--- src/rtl/blackjack_pkg.sv ---
// Shared definitions for the blackjack pushbutton front-end.
package blackjack_pkg;

    typedef enum logic [1:0] {
        IDLE  = 2'd0,
        LOAD  = 2'd1,
        GAP   = 2'd2,
        START = 2'd3
    } bj_state_e;

    localparam int NUM_BTNS   = 4;
    localparam int BTN_HIT    = 0;
    localparam int BTN_STAND  = 1;
    localparam int BTN_DOUBLE = 2;
    localparam int BTN_START  = 3;

    localparam logic [15:0] SEED_SALT_DEFAULT = 16'hB1AC;
    // An all-zero seed would lock the downstream LFSR, so it is replaced.
    localparam logic [15:0] SEED_ZERO_SUB     = 16'h0001;

    function automatic logic [15:0] make_seed(input logic [15:0] cnt,
                                              input logic [15:0] salt);
        logic [15:0] s;
        s = cnt ^ salt;
        return (s == 16'h0000) ? SEED_ZERO_SUB : s;
    endfunction

endpackage

--- src/rtl/blackjack_input_ctrl_debounce.sv ---
// One pushbutton: 2-flop synchroniser, counting debouncer and registered
// rising-edge detector. press_o pulses one cycle per accepted press.
module btn_debounce #(
    parameter int DEBOUNCE_CYCLES = 16
) (
    input  logic clk,
    input  logic rst_n,
    input  logic raw_i,
    output logic press_o
);

    localparam int            CW   = $clog2(DEBOUNCE_CYCLES);
    localparam logic [CW-1:0] LAST = CW'(DEBOUNCE_CYCLES - 1);

    logic          sync1_q, sync2_q;
    logic          stable_q, stable_d;
    logic          stable_dly_q;
    logic          press_q;
    logic [CW-1:0] cnt_q, cnt_d;

    // Bring the asynchronous button into the clock domain.
    always_ff @(posedge clk or negedge rst_n) begin
        if (!rst_n) begin
            sync1_q <= 1'b0;
            sync2_q <= 1'b0;
        end else begin
            sync1_q <= raw_i;
            sync2_q <= sync1_q;
        end
    end

    // Accept a new level only after it has differed for DEBOUNCE_CYCLES cycles.
    always_comb begin
        cnt_d    = cnt_q;
        stable_d = stable_q;
        if (sync2_q == stable_q) begin
            cnt_d = '0;
        end else if (cnt_q == LAST) begin
            stable_d = ~stable_q;
            cnt_d    = '0;
        end else begin
            cnt_d = cnt_q + CW'(1);
        end
    end

    // Debounce state plus a registered 0->1 detector on the stable level.
    always_ff @(posedge clk or negedge rst_n) begin
        if (!rst_n) begin
            cnt_q        <= '0;
            stable_q     <= 1'b0;
            stable_dly_q <= 1'b0;
            press_q      <= 1'b0;
        end else begin
            cnt_q        <= cnt_d;
            stable_q     <= stable_d;
            stable_dly_q <= stable_q;
            press_q      <= stable_q & ~stable_dly_q;
        end
    end

    assign press_o = press_q;

endmodule

--- src/rtl/blackjack_input_ctrl.sv ---
// Pushbutton front-end for blackjack_core: debounces four buttons,
// arbitrates presses and sequences an RNG seed load ahead of btn_start.
module blackjack_input_ctrl
    import blackjack_pkg::*;
#(
    parameter int          DEBOUNCE_CYCLES = 16,
    parameter logic [15:0] SEED_SALT       = SEED_SALT_DEFAULT
) (
    input  logic        clk,
    input  logic        rst_n,
    input  logic        raw_hit,
    input  logic        raw_stand,
    input  logic        raw_double,
    input  logic        raw_start,
    output logic        btn_hit,
    output logic        btn_stand,
    output logic        btn_double,
    output logic        btn_start,
    output logic        rng_load,
    output logic [15:0] rng_seed
);

    logic [NUM_BTNS-1:0] raw_vec;
    logic [NUM_BTNS-1:0] press;

    bj_state_e   state_q, state_d;
    logic [15:0] cnt_q;
    logic [15:0] seed_q, seed_d;
    logic        hit_q, hit_d;
    logic        stand_q, stand_d;
    logic        double_q, double_d;
    logic        start_q, start_d;
    logic        load_q, load_d;

    assign raw_vec[BTN_HIT]    = raw_hit;
    assign raw_vec[BTN_STAND]  = raw_stand;
    assign raw_vec[BTN_DOUBLE] = raw_double;
    assign raw_vec[BTN_START]  = raw_start;

    for (genvar b = 0; b < NUM_BTNS; b++) begin : g_btn
        btn_debounce #(
            .DEBOUNCE_CYCLES(DEBOUNCE_CYCLES)
        ) u_db (
            .clk    (clk),
            .rst_n  (rst_n),
            .raw_i  (raw_vec[b]),
            .press_o(press[b])
        );
    end

    // Free-running entropy counter; press timing samples it for the seed.
    always_ff @(posedge clk or negedge rst_n) begin
        if (!rst_n) cnt_q <= '0;
        else        cnt_q <= cnt_q + 16'd1;
    end

    // Next state and next outputs; same-cycle presses resolve
    // start > stand > double > hit and losers are simply dropped.
    always_comb begin
        state_d  = state_q;
        seed_d   = seed_q;
        hit_d    = 1'b0;
        stand_d  = 1'b0;
        double_d = 1'b0;
        start_d  = 1'b0;
        load_d   = 1'b0;
        unique case (state_q)
            IDLE: begin
                if (press[BTN_START]) begin
                    state_d = LOAD;
                    load_d  = 1'b1;
                    seed_d  = make_seed(cnt_q, SEED_SALT);
                end else if (press[BTN_STAND]) begin
                    stand_d = 1'b1;
                end else if (press[BTN_DOUBLE]) begin
                    double_d = 1'b1;
                end else if (press[BTN_HIT]) begin
                    hit_d = 1'b1;
                end
            end
            LOAD:  state_d = GAP;
            GAP: begin
                state_d = START;
                start_d = 1'b1;
            end
            START: state_d = IDLE;
            default: state_d = IDLE;
        endcase
    end

    // FSM state and registered outputs; reset aborts any sequence in flight.
    always_ff @(posedge clk or negedge rst_n) begin
        if (!rst_n) begin
            state_q  <= IDLE;
            seed_q   <= '0;
            hit_q    <= 1'b0;
            stand_q  <= 1'b0;
            double_q <= 1'b0;
            start_q  <= 1'b0;
            load_q   <= 1'b0;
        end else begin
            state_q  <= state_d;
            seed_q   <= seed_d;
            hit_q    <= hit_d;
            stand_q  <= stand_d;
            double_q <= double_d;
            start_q  <= start_d;
            load_q   <= load_d;
        end
    end

    assign btn_hit    = hit_q;
    assign btn_stand  = stand_q;
    assign btn_double = double_q;
    assign btn_start  = start_q;
    assign rng_load   = load_q;
    assign rng_seed   = seed_q;

endmodule
--- config.mk ---
export PLATFORM = asap7
export DESIGN_NAME = blackjack_input_ctrl
export DESIGN_NICKNAME = d
export VERILOG_FILES = /design/src/rtl/blackjack_pkg.sv /design/src/rtl/blackjack_input_ctrl_debounce.sv /design/src/rtl/blackjack_input_ctrl.sv
export SDC_FILE = /design/constraint.sdc
export NUM_CORES = 1
export LEC_CHECK = 0
export ABC_AREA = 0
export BUFFER_PORTS_ARGS = -buffer_cell BUFx2_ASAP7_75t_R
export CORE_MARGIN = 3
export CORE_UTILIZATION = 64
export CORNER = WC
export DETAILED_ROUTE_END_ITERATION = 10
export PLACE_DENSITY_LB_ADDON = 0.2
export SYNTH_ARGS = -nofsm -noshare
export SYNTH_HDL_FRONTEND = slang
export SYNTH_SLANG_ARGS = --single-unit
--- constraint.sdc ---
# times in ps, capacitances in fF
create_clock -name clk -period 880 [get_ports clk]
set_input_delay 132 -clock clk [delete_from_list [all_inputs] [get_ports clk]]
set_output_delay 132 -clock clk [all_outputs]
set_load 2 [all_outputs]
# After elaboration in Yosys (flattened, before gate mapping)
# Index checks and enable logic that the tools add are counted.
[word_totals]
regBits = 75
input_bits = 6
out_inout_bits = 21
word_cells = 99
[op_classes]
addsub = 5
eq_ne = 12
mux = 26
bitwise = 17
reduce_logical = 7
[ops]
columns = ["op", "count"]
rows = [
  ["4-bit two-way mux", 8],
  ["16-bit by 1-bit adder with 16-bit output (second input constant)", 1],
  ["4-bit by 1-bit adder with 4-bit output (second input constant)", 4],
  ["4-bit equality test (second input constant)", 4],
  ["16-bit logical NOT", 1],
  ["16-bit two-way mux", 1],
  ["1-bit two-way mux", 15],
  ["1-bit inverter", 12],
  ["2-bit AND reduction", 5],
  ["8-bit inverter", 1],
  ["2-bit one-hot mux with 4 select lines", 1],
  ["1-bit bitwise AND", 4],
  ["1-bit equality test", 4],
  ["2-bit equality test (second input constant)", 2],
  ["2-bit by 1-bit equality test with 1-bit output (second input constant)", 1],
  ["2-bit logical NOT", 1],
  ["2-bit two-way mux", 1],
  ["2-bit by 1-bit inequality test with 1-bit output (second input constant)", 1],
]

# Longest topological paths before layout
# Gate-level depths: netlist of the first run.
[depth]
depth_word = 5
ltp_mapped = 7

# Cells and area by module
# Synthesis of the first run repeated with hierarchy kept, for this count alone.
[unflattened]
cells_unflattened = 257
area_unflattened_um2 = 44.338
[by_module_without_submodules]
columns = ["mod", "n_inst", "cells_per_inst", "area_each_um2", "seq_area_each_um2"]
rows = [
  ["blackjack_input_ctrl", 1, 149, 24.451, 14.784],
  ["btn_debounce", 4, 27, 4.972, 3.412],
]

# Worst setup path after synthesis of the first run
# No wires, ideal clock.
[synth_timing]
path_type = "register to register"
start = "register cnt_q[1]"
end = "register cnt_q[14]"
setup_time_ps = 34.4
arrival_ps = 392.5
required_ps = 845.6
slack_ps = 453.1
path_stages_with_launch = 6
path_buffers = 1
period_less_slack_ps = 426.9
cell_sequence = "DFFASRHQNx1 -> OR5x1 -> BUFx3 -> OR3x1 -> OR3x1 -> XOR2x2"
[synth_via]
elab_chain_len = 1
[synth_lines]
columns = ["element", "line_no", "text"]
rows = [
  ["start: declaration", "blackjack_input_ctrl.sv:27", "logic [15:0] cnt_q;"],
  ["start signal: assignment", "blackjack_input_ctrl.sv:54", "else cnt_q <= cnt_q + 16'd1;"],
  ["16-bit by 1-bit adder with 16-bit output", "blackjack_input_ctrl.sv:54", ""],
]
# No other way between the ends.
# A chain may end at the register's enable or synchronous reset.

# Worst setup path in the final report of the first run
# Same ends and word-level chain as after synthesis.

==> impl_results.html, run 1 <==
<table>
<tr><th>Metric</th><th>Value</th></tr>
<tr><th colspan="2">Critical path</th></tr>
<tr><td>Setup Crit Path Kind</td><td>flip-flop to flip-flop</td></tr>
<tr><td>Critical path data arrival time</td><td>526 ps</td></tr>
<tr><td>Maximum fanout encountered on the critical timing path</td><td>6</td></tr>
<tr><td>WP data required</td><td>948 ps</td></tr>
<tr><td>Number of cells on the worst reg-to-reg path</td><td>4</td></tr>
<tr><td>Critical R2R Capture</td><td>cnt_q[14]$_DFF_PN0_</td></tr>
<tr><td>Critical Path Source</td><td>cnt_q[1]$_DFF_PN0_</td></tr>
<tr><td>Last element of the critical path</td><td>cnt_q[14]$_DFF_PN0_</td></tr>
<tr><td>Kind of end point of the critical path</td><td>flip-flop</td></tr>
<tr><td>Nature of the critical path startpoint</td><td>flip-flop</td></tr>
<tr><td>R2R Setup Slk</td><td>422 ps</td></tr>
<tr><td>Reg-to-reg critical path startpoint</td><td>cnt_q[1]$_DFF_PN0_</td></tr>
<tr><th colspan="2">Place</th></tr>
<tr><td>Routability congestion estimate</td><td>0.526</td></tr>
<tr><td>Detailed placer's ending HPWL</td><td>480 um</td></tr>
<tr><td>Area post-placement</td><td>50.7 um2</td></tr>
<tr><td># port buffers</td><td>26</td></tr>
<tr><th colspan="2">Yosys</th></tr>
<tr><td>Simple-Gate Fraction of Synth Area</td><td>16.4%</td></tr>
<tr><td>Cell with the most instances after synthesis</td><td>DFFASRHQNx1_ASAP7_75t_R</td></tr>
<tr><td>Synthesis Warnings</td><td>1</td></tr>
<tr><td>Area of the mapped netlist</td><td>44.0 um2</td></tr>
<tr><td>Sequential share of the synthesized area</td><td>64.6%</td></tr>
<tr><td>Most area-consuming cells after synthesis</td><td>DFFASRHQNx1_ASAP7_75t_R 65%, XOR2x2_ASAP7_75t_R 6.9%, AND2x2_ASAP7_75t_R 5.0%</td></tr>
<tr><td>Synth Instances</td><td>250</td></tr>
<tr><td>Average footprint of a synthesized cell</td><td>0.176 um2</td></tr>
<tr><td>Top-area cell type share of the netlist area</td><td>64.6%</td></tr>
<tr><td>Xor and xnor area share after synthesis</td><td>7.69%</td></tr>
<tr><td>Netlist cell types</td><td>22</td></tr>
<tr><td>Cell type with the highest aggregate area in the netlist</td><td>DFFASRHQNx1_ASAP7_75t_R</td></tr>
<tr><td>Fraction of the mapped netlist area in adder cells</td><td>0%</td></tr>
<tr><td>Async S/R FF share, synth</td><td>100%</td></tr>
<tr><td>Cell types with the highest counts after synthesis</td><td>75 x DFFASRHQNx1_ASAP7_75t_R, 41 x INVx1_ASAP7_75t_R, 25 x AND2x2_ASAP7_75t_R</td></tr>
<tr><td>Combinational family with the most area after synthesis</td><td>simple AND/OR/NAND/NOR gates</td></tr>
<tr><td>Compound-gate portion of the synthesized area</td><td>6.33%</td></tr>
<tr><td>Post-synthesis register bit count</td><td>75</td></tr>
<tr><td>Dominant synthesized flop cell</td><td>DFFASRHQNx1_ASAP7_75t_R</td></tr>
<tr><th colspan="2">Final layout</th></tr>
<tr><td>Final design area excluding fillers</td><td>52.1 um2</td></tr>
<tr><td>Final nets</td><td>365</td></tr>
<tr><td>Area growth from synthesis to layout</td><td>18.5%</td></tr>
<tr><td>Number of antenna cells inserted</td><td>0</td></tr>
<tr><td>Fraction of layout instances using a drive strength above 1</td><td>29.2%</td></tr>
<tr><td>Final-layout fill cell count</td><td>303</td></tr>
<tr><th colspan="2">Routing</th></tr>
<tr><td>First DRT Iteration DRCs</td><td>125</td></tr>
<tr><td>Total Routed Length</td><td>647 um</td></tr>
<tr><td>Post-detailed-route count of antenna-violating nets</td><td>0</td></tr>
<tr><td>Mean routed wirelength per cell</td><td>1.54 um</td></tr>
<tr><td>Via Count</td><td>2429</td></tr>
<tr><td>DR pass1 iterations</td><td>4</td></tr>
<tr><td>Number of vias per cell</td><td>5.77</td></tr>
<tr><td>DRC violations left</td><td>0</td></tr>
<tr><th colspan="2">Power</th></tr>
<tr><td>Max rail drop VDD</td><td>0.711 mV</td></tr>
<tr><td>Final Power</td><td>117 uW</td></tr>
<tr><td>Power per cell area</td><td>2240 mW/mm2</td></tr>
<tr><td>Leakage component of the power</td><td>497 nW</td></tr>
<tr><th colspan="2">Global routing</th></tr>
<tr><td>First-pass GRT wire length</td><td>1090 um</td></tr>
<tr><td>Number of global-route vias before repair</td><td>2279</td></tr>
<tr><td>Maximum number of pins on one net before global-route repair</td><td>44</td></tr>
<tr><td>Global route overflow</td><td>0</td></tr>
<tr><td>Overall global routing resource usage</td><td>4.01%</td></tr>
<tr><th colspan="2">STA</th></tr>
<tr><td>Min cycle time layout</td><td>458 ps</td></tr>
<tr><td>Unrepaired setup endpoints after global routing</td><td>false</td></tr>
<tr><td>Post-Route Skew</td><td>10.3 ps</td></tr>
<tr><td>Setup Total Neg Slack</td><td>0 ps</td></tr>
<tr><td>Max-slew headroom at the worst pin</td><td>33.6%</td></tr>
<tr><td>Hold Worst Slack</td><td>24.7 ps</td></tr>
<tr><td>Max-slew violations</td><td>0</td></tr>
<tr><td>Worst Tran Pin Value</td><td>212 ps</td></tr>
<tr><td>Number of hold-slack violations in the final timing report</td><td>0</td></tr>
<tr><td>Max frequency</td><td>2.18 GHz</td></tr>
<tr><td>Final setup violating endpoints</td><td>0</td></tr>
<tr><td>Final cycle utilization of the critical path</td><td>52.1%</td></tr>
<tr><th colspan="2">Clock tree</th></tr>
<tr><td>Post-cts resize count</td><td>0</td></tr>
<tr><td>Clock Tree Root</td><td>BUFx2_ASAP7_75t_R</td></tr>
<tr><td>CTS clock-pin slew for the worst setup and hold paths</td><td>57 ps</td></tr>
<tr><td>CTS tree</td><td>done</td></tr>
<tr><td>Clock sinks</td><td>75</td></tr>
<tr><td>Later-pin clock latency in the skew report</td><td>96 ps</td></tr>
<tr><td>CTS Hold Bufs</td><td>0</td></tr>
<tr><td>H-tree Lvls</td><td>3</td></tr>
<tr><td>Post-CTS setup buffer count</td><td>0</td></tr>
<tr><td>Clock Tree Buf Depth</td><td>2</td></tr>
<tr><td>Cts bufs inserted</td><td>9</td></tr>
<tr><th colspan="2">Floorplan</th></tr>
<tr><td>Effective utilization at floorplan</td><td>68.0%</td></tr>
<tr><td>I/O pin count</td><td>27</td></tr>
<tr><td>Number of placement rows</td><td>29</td></tr>
<tr><td>Core outline area</td><td>64.7 um2</td></tr>
<tr><td>DIE AREA</td><td>204 um2</td></tr>
<tr><td>Die Y</td><td>14.3 um</td></tr>
<tr><td>Horiz. Die Dim</td><td>14.3 um</td></tr>
<tr><th colspan="2">Hold path</th></tr>
<tr><td>Worst hold path stage count</td><td>1</td></tr>
<tr><td>Hold WC Path Type</td><td>input port to flip-flop</td></tr>
<tr><th colspan="2">Job</th></tr>
<tr><td>Max Cap Viol</td><td>0</td></tr>
<tr><th colspan="2">Run status</th></tr>
<tr><td>Outcome</td><td>completed</td></tr>
</table>
[where the power goes]
group / total (mW) / switching [mW] / internal [mW]
registers: 0.0565 / 0.00271 / 0.0536
logic: 0.0143 / 0.00773 / 0.00627
clock network: 0.0460 / 0.0262 / 0.0197
total: 0.117 / 0.0367 / 0.0796
[cells by family after synthesis]
group                     count (synthesis)
and+or+nand+nor                          81
DFF                                      75
buffers and inverters                    45
AOI/OAI and AO/OA                        27
xor gates and xnor gates                 21
other                                     1
[flip-flops by register name, summed over array words and instances, names as in the netlist]
register / cells
cnt_q: 16
g_btn.u_db.cnt_q: 16
rng_seed: 16
g_btn.u_db.press_o: 4
g_btn.u_db.stable_dly_q: 4
g_btn.u_db.stable_q: 4
g_btn.u_db.sync1_q: 4
g_btn.u_db.sync2_q: 4
state_q: 2
btn_double: 1
btn_hit: 1
btn_stand: 1
btn_start: 1
rng_load: 1
[stage by stage]
step	cells	util (%)	worst slack (ps)
after detailed placement	406	78.3	434
after floorplan	324	-	453
after CTS	421	80.6	424
after global routing	421	80.6	412
after global placement	406	78.3	440
final	421	80.6	422
[how the worst min path moves through the flow]
stage                                     from                              end  slack (ps)
2_1_floorplan  g_btn[0].u_db.sync1_q$_DFF_PN0_  g_btn[0].u_db.sync2_q$_DFF_PN0_          67
3_3_place_gp   g_btn[1].u_db.sync1_q$_DFF_PN0_  g_btn[1].u_db.sync2_q$_DFF_PN0_          67
3_5_place_dp   g_btn[2].u_db.sync1_q$_DFF_PN0_  g_btn[2].u_db.sync2_q$_DFF_PN0_          69
4_1_cts                                raw_hit  g_btn[0].u_db.sync1_q$_DFF_PN0_          23
5_1_grt                                raw_hit  g_btn[0].u_db.sync1_q$_DFF_PN0_          16
6_report                               raw_hit  g_btn[0].u_db.sync1_q$_DFF_PN0_          25
[layout make-up]
type | count | area (um2) | area share [%]
timing repair buffer | 28 | 2.06 | 3.94
tie | 75 | 3.28 | 6.29
multi-input combinational | 129 | 13.4 | 25.7
clock buffer | 12 | 1.24 | 2.38
inverter | 41 | 1.79 | 3.44
tap | 58 | 1.69 | 3.24
sequential | 75 | 28.4 | 54.5
clock inverter | 3 | 0.233 | 0.448
[cell usage in the layout, fill, tap and decap left out, types with 6 or more instances in the layout]
master	count
OAI21x1_ASAP7_75t_R	7
OR2x2_ASAP7_75t_R	6
XOR2x2_ASAP7_75t_R	19
TIEHIx1_ASAP7_75t_R	75
AO21x1_ASAP7_75t_R	8
AND3x1_ASAP7_75t_R	10
DFFASRHQNx1_ASAP7_75t_R	75
INVx1_ASAP7_75t_R	41
BUFx2_ASAP7_75t_R	36
AND2x2_ASAP7_75t_R	25
OA21x2_ASAP7_75t_R	11
NAND2x1_ASAP7_75t_R	16
OR3x1_ASAP7_75t_R	12
[worst max-delay path, cell delays in order, from the launching register on]
cell,delay [ps]
DFFASRHQNx1_ASAP7_75t_R,132
OR5x1_ASAP7_75t_R,113
OR3x1_ASAP7_75t_R,75
OR3x1_ASAP7_75t_R,58
XOR2x2_ASAP7_75t_R,53
[metal layers]
| layer | track usage (%) | wire (um) | part of all wire (%) |
|---|---|---|---|
| M7 | 0 | 0 | 0 |
| M6 | 0 | 0 | 0 |
| M5 | 1.15 | 14 | 2.2 |
| M4 | 2.03 | 75 | 12 |
| M3 | 7.47 | 316 | 49 |
| M2 | 8.95 | 242 | 37 |
(Power assumes the default switching activity.)
==> run 2: changes to the inputs <==
--- a/config.mk
+++ b/config.mk
@@ -5,10 +5,10 @@
 export SDC_FILE = /design/constraint.sdc
 export NUM_CORES = 1
 export LEC_CHECK = 0
-export ABC_AREA = 0
+export ABC_AREA = 1
 export BUFFER_PORTS_ARGS = -buffer_cell BUFx2_ASAP7_75t_R
 export CORE_MARGIN = 3
-export CORE_UTILIZATION = 64
+export CORE_UTILIZATION = 60
 export CORNER = WC
 export DETAILED_ROUTE_END_ITERATION = 10
 export PLACE_DENSITY_LB_ADDON = 0.2
==> constraint.sdc (replaced) <==
# times in ps, capacitances in fF
create_clock -name clk -period 470 [get_ports clk]
set_input_delay 70.5 -clock clk [delete_from_list [all_inputs] [get_ports clk]]
set_output_delay 70.5 -clock clk [all_outputs]
set_load 2 [all_outputs]
==> impl_results.html, run 2 <==
<table>
<tr><th>Metric</th><th>Value</th></tr>
<tr><th colspan="2">Yosys</th></tr>
<tr><td>Synth Instances</td><td>317 (was 250)</td></tr>
<tr><td>Async S/R FF share, synth</td><td>100% (unchanged)</td></tr>
<tr><td>Compound-gate portion of the synthesized area</td><td>7.36% (was 6.33%)</td></tr>
<tr><td>Fraction of the mapped netlist area in adder cells</td><td>0% (unchanged)</td></tr>
<tr><td>Average footprint of a synthesized cell</td><td>0.156 um2 (was 0.176 um2)</td></tr>
<tr><td>Xor and xnor area share after synthesis</td><td>3.57% (was 7.69%)</td></tr>
<tr><td>Top-area cell type share of the netlist area</td><td>57.6% (was 64.6%)</td></tr>
<tr><td>Combinational family with the most area after synthesis</td><td>simple AND/OR/NAND/NOR gates (unchanged)</td></tr>
<tr><td>Post-synthesis register bit count</td><td>75 (unchanged)</td></tr>
<tr><td>Simple-Gate Fraction of Synth Area</td><td>24.3% (was 16.4%)</td></tr>
<tr><td>Synthesis Warnings</td><td>1 (unchanged)</td></tr>
<tr><td>Cell type with the highest aggregate area in the netlist</td><td>DFFASRHQNx1_ASAP7_75t_R (unchanged)</td></tr>
<tr><td>Most area-consuming cells after synthesis</td><td>DFFASRHQNx1_ASAP7_75t_R 58%, NOR2x1_ASAP7_75t_R 8.7%, INVx1_ASAP7_75t_R 5.6% (was DFFASRHQNx1_ASAP7_75t_R 65%, XOR2x2_ASAP7_75t_R 6.9%, AND2x2_ASAP7_75t_R 5.0%)</td></tr>
<tr><td>Cell types with the highest counts after synthesis</td><td>75 x DFFASRHQNx1_ASAP7_75t_R, 63 x INVx1_ASAP7_75t_R, 49 x NOR2x1_ASAP7_75t_R (was 75 x DFFASRHQNx1_ASAP7_75t_R, 41 x INVx1_ASAP7_75t_R, 25 x AND2x2_ASAP7_75t_R)</td></tr>
<tr><td>Sequential share of the synthesized area</td><td>57.6% (was 64.6%)</td></tr>
<tr><td>Dominant synthesized flop cell</td><td>DFFASRHQNx1_ASAP7_75t_R (unchanged)</td></tr>
<tr><td>Cell with the most instances after synthesis</td><td>DFFASRHQNx1_ASAP7_75t_R (unchanged)</td></tr>
<tr><td>Area of the mapped netlist</td><td>49.4 um2 (was 44.0 um2)</td></tr>
<tr><td>Netlist cell types</td><td>24 (was 22)</td></tr>
<tr><th colspan="2">STA</th></tr>
<tr><td>Max-slew headroom at the worst pin</td><td>56.1% (was 33.6%)</td></tr>
<tr><td>Unrepaired setup endpoints after global routing</td><td>false (unchanged)</td></tr>
<tr><td>Max-slew violations</td><td>0 (unchanged)</td></tr>
<tr><td>Final cycle utilization of the critical path</td><td>75.7% (was 52.1%)</td></tr>
<tr><td>Hold Worst Slack</td><td>15.7 ps (was 24.7 ps)</td></tr>
<tr><td>Max frequency</td><td>2.81 GHz (was 2.18 GHz)</td></tr>
<tr><td>Number of hold-slack violations in the final timing report</td><td>0 (unchanged)</td></tr>
<tr><td>Post-Route Skew</td><td>10.4 ps (was 10.3 ps)</td></tr>
<tr><td>Final setup violating endpoints</td><td>0 (unchanged)</td></tr>
<tr><td>Setup Total Neg Slack</td><td>0 ps (unchanged)</td></tr>
<tr><td>Min cycle time layout</td><td>356 ps (was 458 ps)</td></tr>
<tr><td>Worst Tran Pin Value</td><td>141 ps (was 212 ps)</td></tr>
<tr><th colspan="2">Clock tree</th></tr>
<tr><td>Post-CTS setup buffer count</td><td>0 (unchanged)</td></tr>
<tr><td>Clock Tree Buf Depth</td><td>2 (unchanged)</td></tr>
<tr><td>CTS clock-pin slew for the worst setup and hold paths</td><td>58 ps (was 57 ps)</td></tr>
<tr><td>Clock sinks</td><td>75 (unchanged)</td></tr>
<tr><td>H-tree Lvls</td><td>3 (unchanged)</td></tr>
<tr><td>Post-cts resize count</td><td>0 (unchanged)</td></tr>
<tr><td>Clock Tree Root</td><td>BUFx2_ASAP7_75t_R (unchanged)</td></tr>
<tr><td>CTS tree</td><td>done (unchanged)</td></tr>
<tr><td>Later-pin clock latency in the skew report</td><td>98 ps (was 96 ps)</td></tr>
<tr><td>Cts bufs inserted</td><td>9 (unchanged)</td></tr>
<tr><th colspan="2">Place</th></tr>
<tr><td># port buffers</td><td>26 (unchanged)</td></tr>
<tr><td>Detailed placer's ending HPWL</td><td>535 um (was 480 um)</td></tr>
<tr><td>Routability congestion estimate</td><td>0.537 (was 0.526)</td></tr>
<tr><th colspan="2">Routing</th></tr>
<tr><td>Post-detailed-route count of antenna-violating nets</td><td>0 (unchanged)</td></tr>
<tr><td>Mean routed wirelength per cell</td><td>1.36 um (was 1.54 um)</td></tr>
<tr><td>Total Routed Length</td><td>685 um (was 647 um)</td></tr>
<tr><td>DRC violations left</td><td>0 (unchanged)</td></tr>
<tr><td>First DRT Iteration DRCs</td><td>76 (was 125)</td></tr>
<tr><td>DR pass1 iterations</td><td>3 (was 4)</td></tr>
<tr><td>Number of vias per cell</td><td>5.32 (was 5.77)</td></tr>
<tr><td>Via Count</td><td>2689 (was 2429)</td></tr>
<tr><th colspan="2">Power</th></tr>
<tr><td>Portion of total power attributed to combinational logic</td><td>11.0% (was 12.3%)</td></tr>
<tr><td>Max rail drop VDD</td><td>1.55 mV (was 0.711 mV)</td></tr>
<tr><td>Final Power</td><td>218 uW (was 117 uW)</td></tr>
<tr><td>Relative contribution of the clock network to total power</td><td>41.3% (was 39.4%)</td></tr>
<tr><td>Internal power</td><td>147 uW (was 79.6 uW)</td></tr>
<tr><td>Reg power frac</td><td>47.7% (was 48.4%)</td></tr>
<tr><td>Net Sw Frac</td><td>32.2% (was 31.4%)</td></tr>
<tr><td>Leakage component of the power</td><td>569 nW (was 497 nW)</td></tr>
<tr><td>Net switching component of the power</td><td>70.4 uW (was 36.7 uW)</td></tr>
<tr><td>Power per cell area</td><td>3750 mW/mm2 (was 2240 mW/mm2)</td></tr>
<tr><th colspan="2">Critical path</th></tr>
<tr><td>Critical Path, Cell by Cell</td><td>AND3x2, BUFx3, AO21x2 (was OR5x1, OR3x1, OR3x1, XOR2x2)</td></tr>
<tr><td>Family with the most delay on the worst path</td><td>flip-flops (was simple AND/OR/NAND/NOR gates)</td></tr>
<tr><td>Critical path data arrival time</td><td>425 ps (was 526 ps)</td></tr>
<tr><td>Crit-path slowest cell</td><td>DFFASRHQNx1_ASAP7_75t_R (unchanged)</td></tr>
<tr><td>Combined buffer and inverter count along the critical path</td><td>1 (was 0)</td></tr>
<tr><td>Maximum fanout encountered on the critical timing path</td><td>18 (was 6)</td></tr>
<tr><td>Nature of the critical path startpoint</td><td>flip-flop (unchanged)</td></tr>
<tr><td>Setup Crit Path Kind</td><td>flip-flop to flip-flop (unchanged)</td></tr>
<tr><td>CP peak stage delay</td><td>115 ps (was 132 ps)</td></tr>
<tr><td>WP data required</td><td>539 ps (was 948 ps)</td></tr>
<tr><td>Kind of end point of the critical path</td><td>flip-flop (unchanged)</td></tr>
<tr><th colspan="2">Final layout</th></tr>
<tr><td>Register Area</td><td>28.4 um2 (unchanged)</td></tr>
<tr><td>Most frequent cells in the layout</td><td>75 x DFFASRHQNx1_ASAP7_75t_R, 75 x TIEHIx1_ASAP7_75t_R, 63 x INVx1_ASAP7_75t_R (was 75 x DFFASRHQNx1_ASAP7_75t_R, 75 x TIEHIx1_ASAP7_75t_R, 41 x INVx1_ASAP7_75t_R)</td></tr>
<tr><td>Final nets</td><td>442 (was 365)</td></tr>
<tr><td>Number of antenna cells inserted</td><td>0 (unchanged)</td></tr>
<tr><td>Final-layout fill cell count</td><td>391 (was 303)</td></tr>
<tr><td>Area taken by multi-input logic gates</td><td>17.4 um2 (was 13.4 um2)</td></tr>
<tr><td>Fraction of layout instances using a drive strength above 1</td><td>25.2% (was 29.2%)</td></tr>
<tr><td>Area growth from synthesis to layout</td><td>18.0% (was 18.5%)</td></tr>
<tr><th colspan="2">Global routing</th></tr>
<tr><td>Global route overflow</td><td>0 (unchanged)</td></tr>
<tr><td>First-pass GRT wire length</td><td>1200 um (was 1090 um)</td></tr>
<tr><td>Overall global routing resource usage</td><td>3.93% (was 4.01%)</td></tr>
<tr><td>Maximum number of pins on one net before global-route repair</td><td>49 (was 44)</td></tr>
<tr><td>Number of global-route vias before repair</td><td>2615 (was 2279)</td></tr>
<tr><th colspan="2">Job</th></tr>
<tr><td>Max Cap Viol</td><td>0 (unchanged)</td></tr>
<tr><th colspan="2">Floorplan</th></tr>
<tr><td>DIE AREA</td><td>227 um2 (was 204 um2)</td></tr>
<tr><td>Die Y</td><td>15.1 um (was 14.3 um)</td></tr>
<tr><td>Core outline area</td><td>77.9 um2 (was 64.7 um2)</td></tr>
<tr><td>Number of placement rows</td><td>32 (was 29)</td></tr>
<tr><td>Effective utilization at floorplan</td><td>63.3% (was 68.0%)</td></tr>
<tr><td>I/O pin count</td><td>27 (unchanged)</td></tr>
<tr><td>Horiz. Die Dim</td><td>15.1 um (was 14.3 um)</td></tr>
<tr><th colspan="2">Run status</th></tr>
<tr><td>Outcome</td><td>completed (unchanged)</td></tr>
<tr><th colspan="2">Hold path</th></tr>
<tr><td>Hold WC Path Type</td><td>input port to flip-flop (unchanged)</td></tr>
</table>
==> run 2: changes by cell type in the layout (fill, tap and decap cells not counted), sizes merged, moves of 2 or more <==
cell,previous run,this run
NOR2,5,56
INV,44,67
AO21,8,24
NAND2,16,30
OR3,12,0
BUF,40,51
OA21,11,0
XOR2,19,8
AOI21,0,6
OR2,6,0
AND5,2,0
NAND3,0,2
OR4,2,0
==> run 2: per-layer routing <==
metal | GRT usage, % | wire length (um)
M7 | 0 | 0
M6 | 0 | 0
M5 | 1.28 | 20
M4 | 1.31 | 47
M3 | 7.59 | 333
M2 | 8.98 | 283
==> run 2: cell type report <==
type / instances / area share, %
clock inverters: 4 / 0.626
repair buffers: 39 / 5.01
well taps: 64 / 3.21
multi-input cells: 173 / 29.8
clock buffers: 12 / 2.13
tie cells: 75 / 5.63
inverters: 63 / 4.73
flip-flops and latches: 75 / 48.8
==> run 2: metrics by stage <==
step	utilization, %	instances	cell area (um2)	worst slack, ps
6_report	74.7	505	58.2	114
3_5_place_dp	71.6	478	55.8	126
2_1_floorplan	-	391	52.6	151
5_1_grt	74.7	505	58.2	102
3_3_place_gp	71.6	478	55.8	132
4_1_cts	74.7	505	58.2	115
==> run 2: final timing paths <==
kind	endpoint	cells past startpoint	slack [ps]	start
worst max-delay path	rng_seed[10]$_DFFE_PN0P_	3	114	state_q[1]$_DFFE_PN0P_
worst min-delay path	g_btn[1].u_db.sync1_q$_DFF_PN0_	3	16	raw_stand
worst max register to register	rng_seed[10]$_DFFE_PN0P_	3	114	state_q[1]$_DFFE_PN0P_
worst min register to register	g_btn[3].u_db.sync2_q$_DFF_PN0_	1	58	g_btn[3].u_db.sync1_q$_DFF_PN0_
max in group asynchronous	cnt_q[13]$_DFF_PN0_	4	285	rst_n
min in group asynchronous	cnt_q[10]$_DFF_PN0_	3	21	rst_n
==> run 2: timing repair <==
action	CTS	global route
setup endpoints to repair	0	0
endpoints found under the hold margin	31	0
hold buffers	11	0
==> run 2: worst register-to-register path, stage by stage, from the launching register on <==
cell	delay, ps
DFFASRHQNx1_ASAP7_75t_R	115
AND3x2_ASAP7_75t_R	87
BUFx3_ASAP7_75t_R	76
AO21x2_ASAP7_75t_R	50
==> run 2: cells by family (layout without fill, tap and decap cells) <==
group / Yosys count / count (layout)
and+or+nand+nor: 126 / 126
DFF: 75 / 75
buffers and inverters: 68 / 118
AOI/OAI and AO/OA: 36 / 36
xor gates and xnor gates: 11 / 11
other: 1 / 75
==> run 2: power groups by stage <==
stage,registers (mW),logic (mW),clock network [mW]
2_1_floorplan,0.107,0.0168,0
3_3_place_gp,0.107,0.0228,0
3_5_place_dp,0.107,0.0229,0
4_1_cts,0.104,0.0242,0.0909
5_1_grt,0.105,0.0260,0.0952
6_report,0.104,0.0240,0.0902
==> run 3: changes to the inputs <==
--- a/config.mk
+++ b/config.mk
@@ -5,10 +5,10 @@
 export SDC_FILE = /design/constraint.sdc
 export NUM_CORES = 1
 export LEC_CHECK = 0
-export ABC_AREA = 1
+export ABC_AREA = 0
 export BUFFER_PORTS_ARGS = -buffer_cell BUFx2_ASAP7_75t_R
 export CORE_MARGIN = 3
-export CORE_UTILIZATION = 60
+export CORE_UTILIZATION = 53
 export CORNER = WC
 export DETAILED_ROUTE_END_ITERATION = 10
 export PLACE_DENSITY_LB_ADDON = 0.2
==> constraint.sdc (replaced) <==
# times in ps, capacitances in fF
create_clock -name clk -period 300 [get_ports clk]
set_input_delay 45 -clock clk [delete_from_list [all_inputs] [get_ports clk]]
set_output_delay 45 -clock clk [all_outputs]
set_load 2 [all_outputs]
==> impl_results.html, run 3 (synthesis gave the netlist of run 1 again) <==
<table>
<tr><th>Metric</th><th>Value</th></tr>
<tr><th colspan="2">Run status</th></tr>
<tr><td>Outcome</td><td>finished, violations left (was completed)</td></tr>
<tr><td>Violations in the final reports</td><td>setup timing</td></tr>
<tr><th colspan="2">Power</th></tr>
<tr><td>Internal power</td><td>241 uW (was 147 uW)</td></tr>
<tr><td>Leakage component of the power</td><td>707 nW (was 569 nW)</td></tr>
<tr><td>Power per cell area</td><td>5830 mW/mm2 (was 3750 mW/mm2)</td></tr>
<tr><td>Net Sw Frac</td><td>31.3% (was 32.2%)</td></tr>
<tr><td>Max rail drop VDD</td><td>2.29 mV (was 1.55 mV)</td></tr>
<tr><td>Relative contribution of the clock network to total power</td><td>36.4% (was 41.3%)</td></tr>
<tr><td>Reg power frac</td><td>46.2% (was 47.7%)</td></tr>
<tr><td>Portion of total power attributed to combinational logic</td><td>17.4% (was 11.0%)</td></tr>
<tr><td>Net switching component of the power</td><td>110 uW (was 70.4 uW)</td></tr>
<tr><th colspan="2">Global routing</th></tr>
<tr><td>First-pass GRT wire length</td><td>1210 um (was 1200 um)</td></tr>
<tr><td>Maximum number of pins on one net before global-route repair</td><td>28 (was 49)</td></tr>
<tr><td>Number of global-route vias before repair</td><td>2599 (was 2615)</td></tr>
<tr><td>Global route overflow</td><td>0 (unchanged)</td></tr>
<tr><td>Overall global routing resource usage</td><td>4.10% (was 3.93%)</td></tr>
<tr><th colspan="2">Clock tree</th></tr>
<tr><td>Clock Tree Root</td><td>BUFx2_ASAP7_75t_R (unchanged)</td></tr>
<tr><td>H-tree Lvls</td><td>3 (unchanged)</td></tr>
<tr><td>Clock sinks</td><td>75 (unchanged)</td></tr>
<tr><td>CTS clock-pin slew for the worst setup and hold paths</td><td>59 ps (was 58 ps)</td></tr>
<tr><td>Cts bufs inserted</td><td>9 (unchanged)</td></tr>
<tr><td>CTS tree</td><td>done (unchanged)</td></tr>
<tr><td>Clock Tree Buf Depth</td><td>2 (unchanged)</td></tr>
<tr><td>Later-pin clock latency in the skew report</td><td>97 ps (was 98 ps)</td></tr>
<tr><th colspan="2">Final layout</th></tr>
<tr><td>Area growth from synthesis to layout</td><td>37.0% (was 18.0%)</td></tr>
<tr><td>Fraction of layout instances using a drive strength above 1</td><td>44.8% (was 25.2%)</td></tr>
<tr><td>Number of antenna cells inserted</td><td>0 (unchanged)</td></tr>
<tr><td>Most frequent cells in the layout</td><td>91 x BUFx2_ASAP7_75t_R, 75 x DFFASRHQNx1_ASAP7_75t_R, 75 x TIEHIx1_ASAP7_75t_R (was 75 x DFFASRHQNx1_ASAP7_75t_R, 75 x TIEHIx1_ASAP7_75t_R, 63 x INVx1_ASAP7_75t_R)</td></tr>
<tr><td>Final cell count without fillers</td><td>515 (was 505)</td></tr>
<tr><td>End-of-flow core utilization</td><td>76.9% (was 74.7%)</td></tr>
<tr><td>Final nets</td><td>452 (was 442)</td></tr>
<tr><td>Leading cell type in the layout, fill and taps excluded</td><td>BUFx2_ASAP7_75t_R</td></tr>
<tr><th colspan="2">STA</th></tr>
<tr><td>Final setup violating endpoints</td><td>30 (was 0)</td></tr>
<tr><td>Number of hold-slack violations in the final timing report</td><td>0 (unchanged)</td></tr>
<tr><td>Post-Route Skew</td><td>10.7 ps (was 10.4 ps)</td></tr>
<tr><td>Max-slew headroom at the worst pin</td><td>43.8% (was 56.1%)</td></tr>
<tr><td>Unrepaired setup endpoints after global routing</td><td>true (was false)</td></tr>
<tr><td>Final cycle utilization of the critical path</td><td>125% (was 75.7%)</td></tr>
<tr><td>Worst Tran Pin Value</td><td>180 ps (was 141 ps)</td></tr>
<tr><td>Hold Worst Slack</td><td>10.1 ps (was 15.7 ps)</td></tr>
<tr><td>Min cycle time layout</td><td>376 ps (was 356 ps)</td></tr>
<tr><td>Worst setup slack after layout</td><td>-75.7 ps (was 114 ps)</td></tr>
<tr><td>Max frequency</td><td>2.66 GHz (was 2.81 GHz)</td></tr>
<tr><td>Setup Total Neg Slack</td><td>-954 ps (was 0 ps)</td></tr>
<tr><td>Max-slew violations</td><td>0 (unchanged)</td></tr>
<tr><th colspan="2">Hold path</th></tr>
<tr><td>Hold WC Path Type</td><td>input port to asynchronous set/reset pin (was input port to flip-flop)</td></tr>
<tr><th colspan="2">Critical path</th></tr>
<tr><td>Critical Path, Cell by Cell</td><td>OR5x1, OR3x1, OR3x1, XOR2x2 (was AND3x2, BUFx3, AO21x2)</td></tr>
<tr><td>Kind of end point of the critical path</td><td>flip-flop (unchanged)</td></tr>
<tr><td>Most frequent cell on the critical path</td><td>OR3x1_ASAP7_75t_R</td></tr>
<tr><td>Path length in cells of the critical path</td><td>4 (was 3)</td></tr>
<tr><td>Nature of the critical path startpoint</td><td>flip-flop (unchanged)</td></tr>
<tr><td>Maximum fanout encountered on the critical timing path</td><td>3 (was 18)</td></tr>
<tr><td>Family with the most delay on the worst path</td><td>simple AND/OR/NAND/NOR gates (was flip-flops)</td></tr>
<tr><td>Combined buffer and inverter count along the critical path</td><td>0 (was 1)</td></tr>
<tr><td>Setup Crit Path Kind</td><td>flip-flop to flip-flop (unchanged)</td></tr>
<tr><td>Number of cells on the worst reg-to-reg path</td><td>4 (was 3)</td></tr>
<tr><td>WP data required</td><td>367 ps (was 539 ps)</td></tr>
<tr><td>Crit-path slowest cell</td><td>DFFASRHQNx1_ASAP7_75t_R (unchanged)</td></tr>
<tr><td>Critical path data arrival time</td><td>443 ps (was 425 ps)</td></tr>
<tr><td>CP peak stage delay</td><td>102 ps (was 115 ps)</td></tr>
<tr><th colspan="2">Floorplan</th></tr>
<tr><td>Number of placement rows</td><td>32 (unchanged)</td></tr>
<tr><td>I/O pin count</td><td>27 (unchanged)</td></tr>
<tr><td>Horiz. Die Dim</td><td>15.1 um (about the same)</td></tr>
<tr><td>Die Y</td><td>15.1 um (about the same)</td></tr>
<tr><td>Effective utilization at floorplan</td><td>56.1% (was 63.3%)</td></tr>
<tr><td>DIE AREA</td><td>228 um2 (was 227 um2)</td></tr>
<tr><td>Core outline area</td><td>78.4 um2 (was 77.9 um2)</td></tr>
<tr><th colspan="2">Routing</th></tr>
<tr><td>Total Routed Length</td><td>748 um (was 685 um)</td></tr>
<tr><td>Via Count</td><td>2737 (was 2689)</td></tr>
<tr><td>DRC violations left</td><td>0 (unchanged)</td></tr>
<tr><td>Mean routed wirelength per cell</td><td>1.45 um (was 1.36 um)</td></tr>
<tr><td>DR pass1 iterations</td><td>2 (was 3)</td></tr>
<tr><td>Number of vias per cell</td><td>5.31 (was 5.32)</td></tr>
<tr><td>First DRT Iteration DRCs</td><td>69 (was 76)</td></tr>
<tr><td>Post-detailed-route count of antenna-violating nets</td><td>0 (unchanged)</td></tr>
<tr><th colspan="2">Place</th></tr>
<tr><td>Dpl cells</td><td>451 (was 478)</td></tr>
<tr><td>Routability congestion estimate</td><td>0.538 (was 0.537)</td></tr>
<tr><td>Pre-CTS WS</td><td>-67.0 ps (was 126 ps)</td></tr>
<tr><td>Detailed placer's ending HPWL</td><td>541 um (was 535 um)</td></tr>
<tr><td># port buffers</td><td>26 (unchanged)</td></tr>
<tr><th colspan="2">Job</th></tr>
<tr><td>Max Cap Viol</td><td>0 (unchanged)</td></tr>
</table>
## run 3: changes by cell type in the layout (fill, tap and decap cells not counted), sizes merged, moves of 11 or more
| cell | delta |
|---|---|
| AO21 | -16 |
| INV | -20 |
| XOR2 | +11 |
| OR3 | +12 |
| NAND2 | -14 |
| OA21 | +11 |
| BUF | +74 |
| NOR2 | -51 |
## run 3: worst paths after layout
check | start | to | slack (ps)
hold reg to reg | g_btn[3].u_db.sync1_q$_DFF_PN0_ | g_btn[3].u_db.sync2_q$_DFF_PN0_ | 67
setup / recovery | cnt_q[2]$_DFF_PN0_ | cnt_q[14]$_DFF_PN0_ | -76
max in group asynchronous | rst_n | rng_seed[5]$_DFFE_PN0P_ | 188
min in group clk | raw_stand | g_btn[1].u_db.sync1_q$_DFF_PN0_ | 18
setup reg to reg | cnt_q[2]$_DFF_PN0_ | cnt_q[14]$_DFF_PN0_ | -76
hold / removal | rst_n | rng_seed[4]$_DFFE_PN0P_ | 10
## run 3: tightest hold or removal path: stages
cell and delay, ps:
BUFx2_ASAP7_75t_R 19, BUFx2_ASAP7_75t_R 23, BUFx3_ASAP7_75t_R 31, BUFx6f_ASAP7_75t_R 38
## run 3: metal layers
| metal | track usage, % | up-vias | routed length [um] |
|---|---|---|---|
| M5 | 1.48 | 0 | 22 |
| M3 | 7.59 | 128 | 359 |
| M7 | 0 | - | 0 |
| M4 | 1.63 | 23 | 86 |
| M6 | 0 | 0 | 0 |
| M1 | - | 1089 | - |
| M2 | 9.36 | 1497 | 280 |
## run 3: layout make-up
type	instances	area, um2
Sequential cell	75	28.4
Fill cell	357	18.1
Multi-Input combinational cell	129	14.2
Timing Repair Buffer	112	8.86
Tie cell	75	3.28
Inverter	41	1.90
Tap cell	64	1.87
Clock buffer	13	1.18
Timing Repair inverter	3	0.277
Clock inverter	3	0.248
## run 3: metrics by stage
| step | area, um2 | total power, mW |
|---|---|---|
| final | 60.3 | 0.352 |
| after global routing | 60.3 | 0.367 |
| after CTS | 58.4 | 0.349 |
| after detailed placement | 54.6 | 0.220 |
| after global placement | 54.6 | 0.219 |
| after floorplan | 48.5 | 0.200 |
## run 3: power by group through the flow
stage / logic, mW / clock network [mW] / registers [mW]
finish: 0.0613 / 0.128 / 0.162
global route: 0.0657 / 0.138 / 0.163
CTS: 0.0578 / 0.129 / 0.162
detailed placement: 0.0527 / 0 / 0.167
global placement: 0.0517 / 0 / 0.167
floorplan: 0.0307 / 0 / 0.169
## run 3: repair_timing
action	in CTS	in global routing
hold endpoints to repair	31	0
setup endpoints to repair	34	49
cloned	3	0
hold buffers	15	0
pin swaps	11	5
setup buffers	10	20
gates resized for setup	13	20
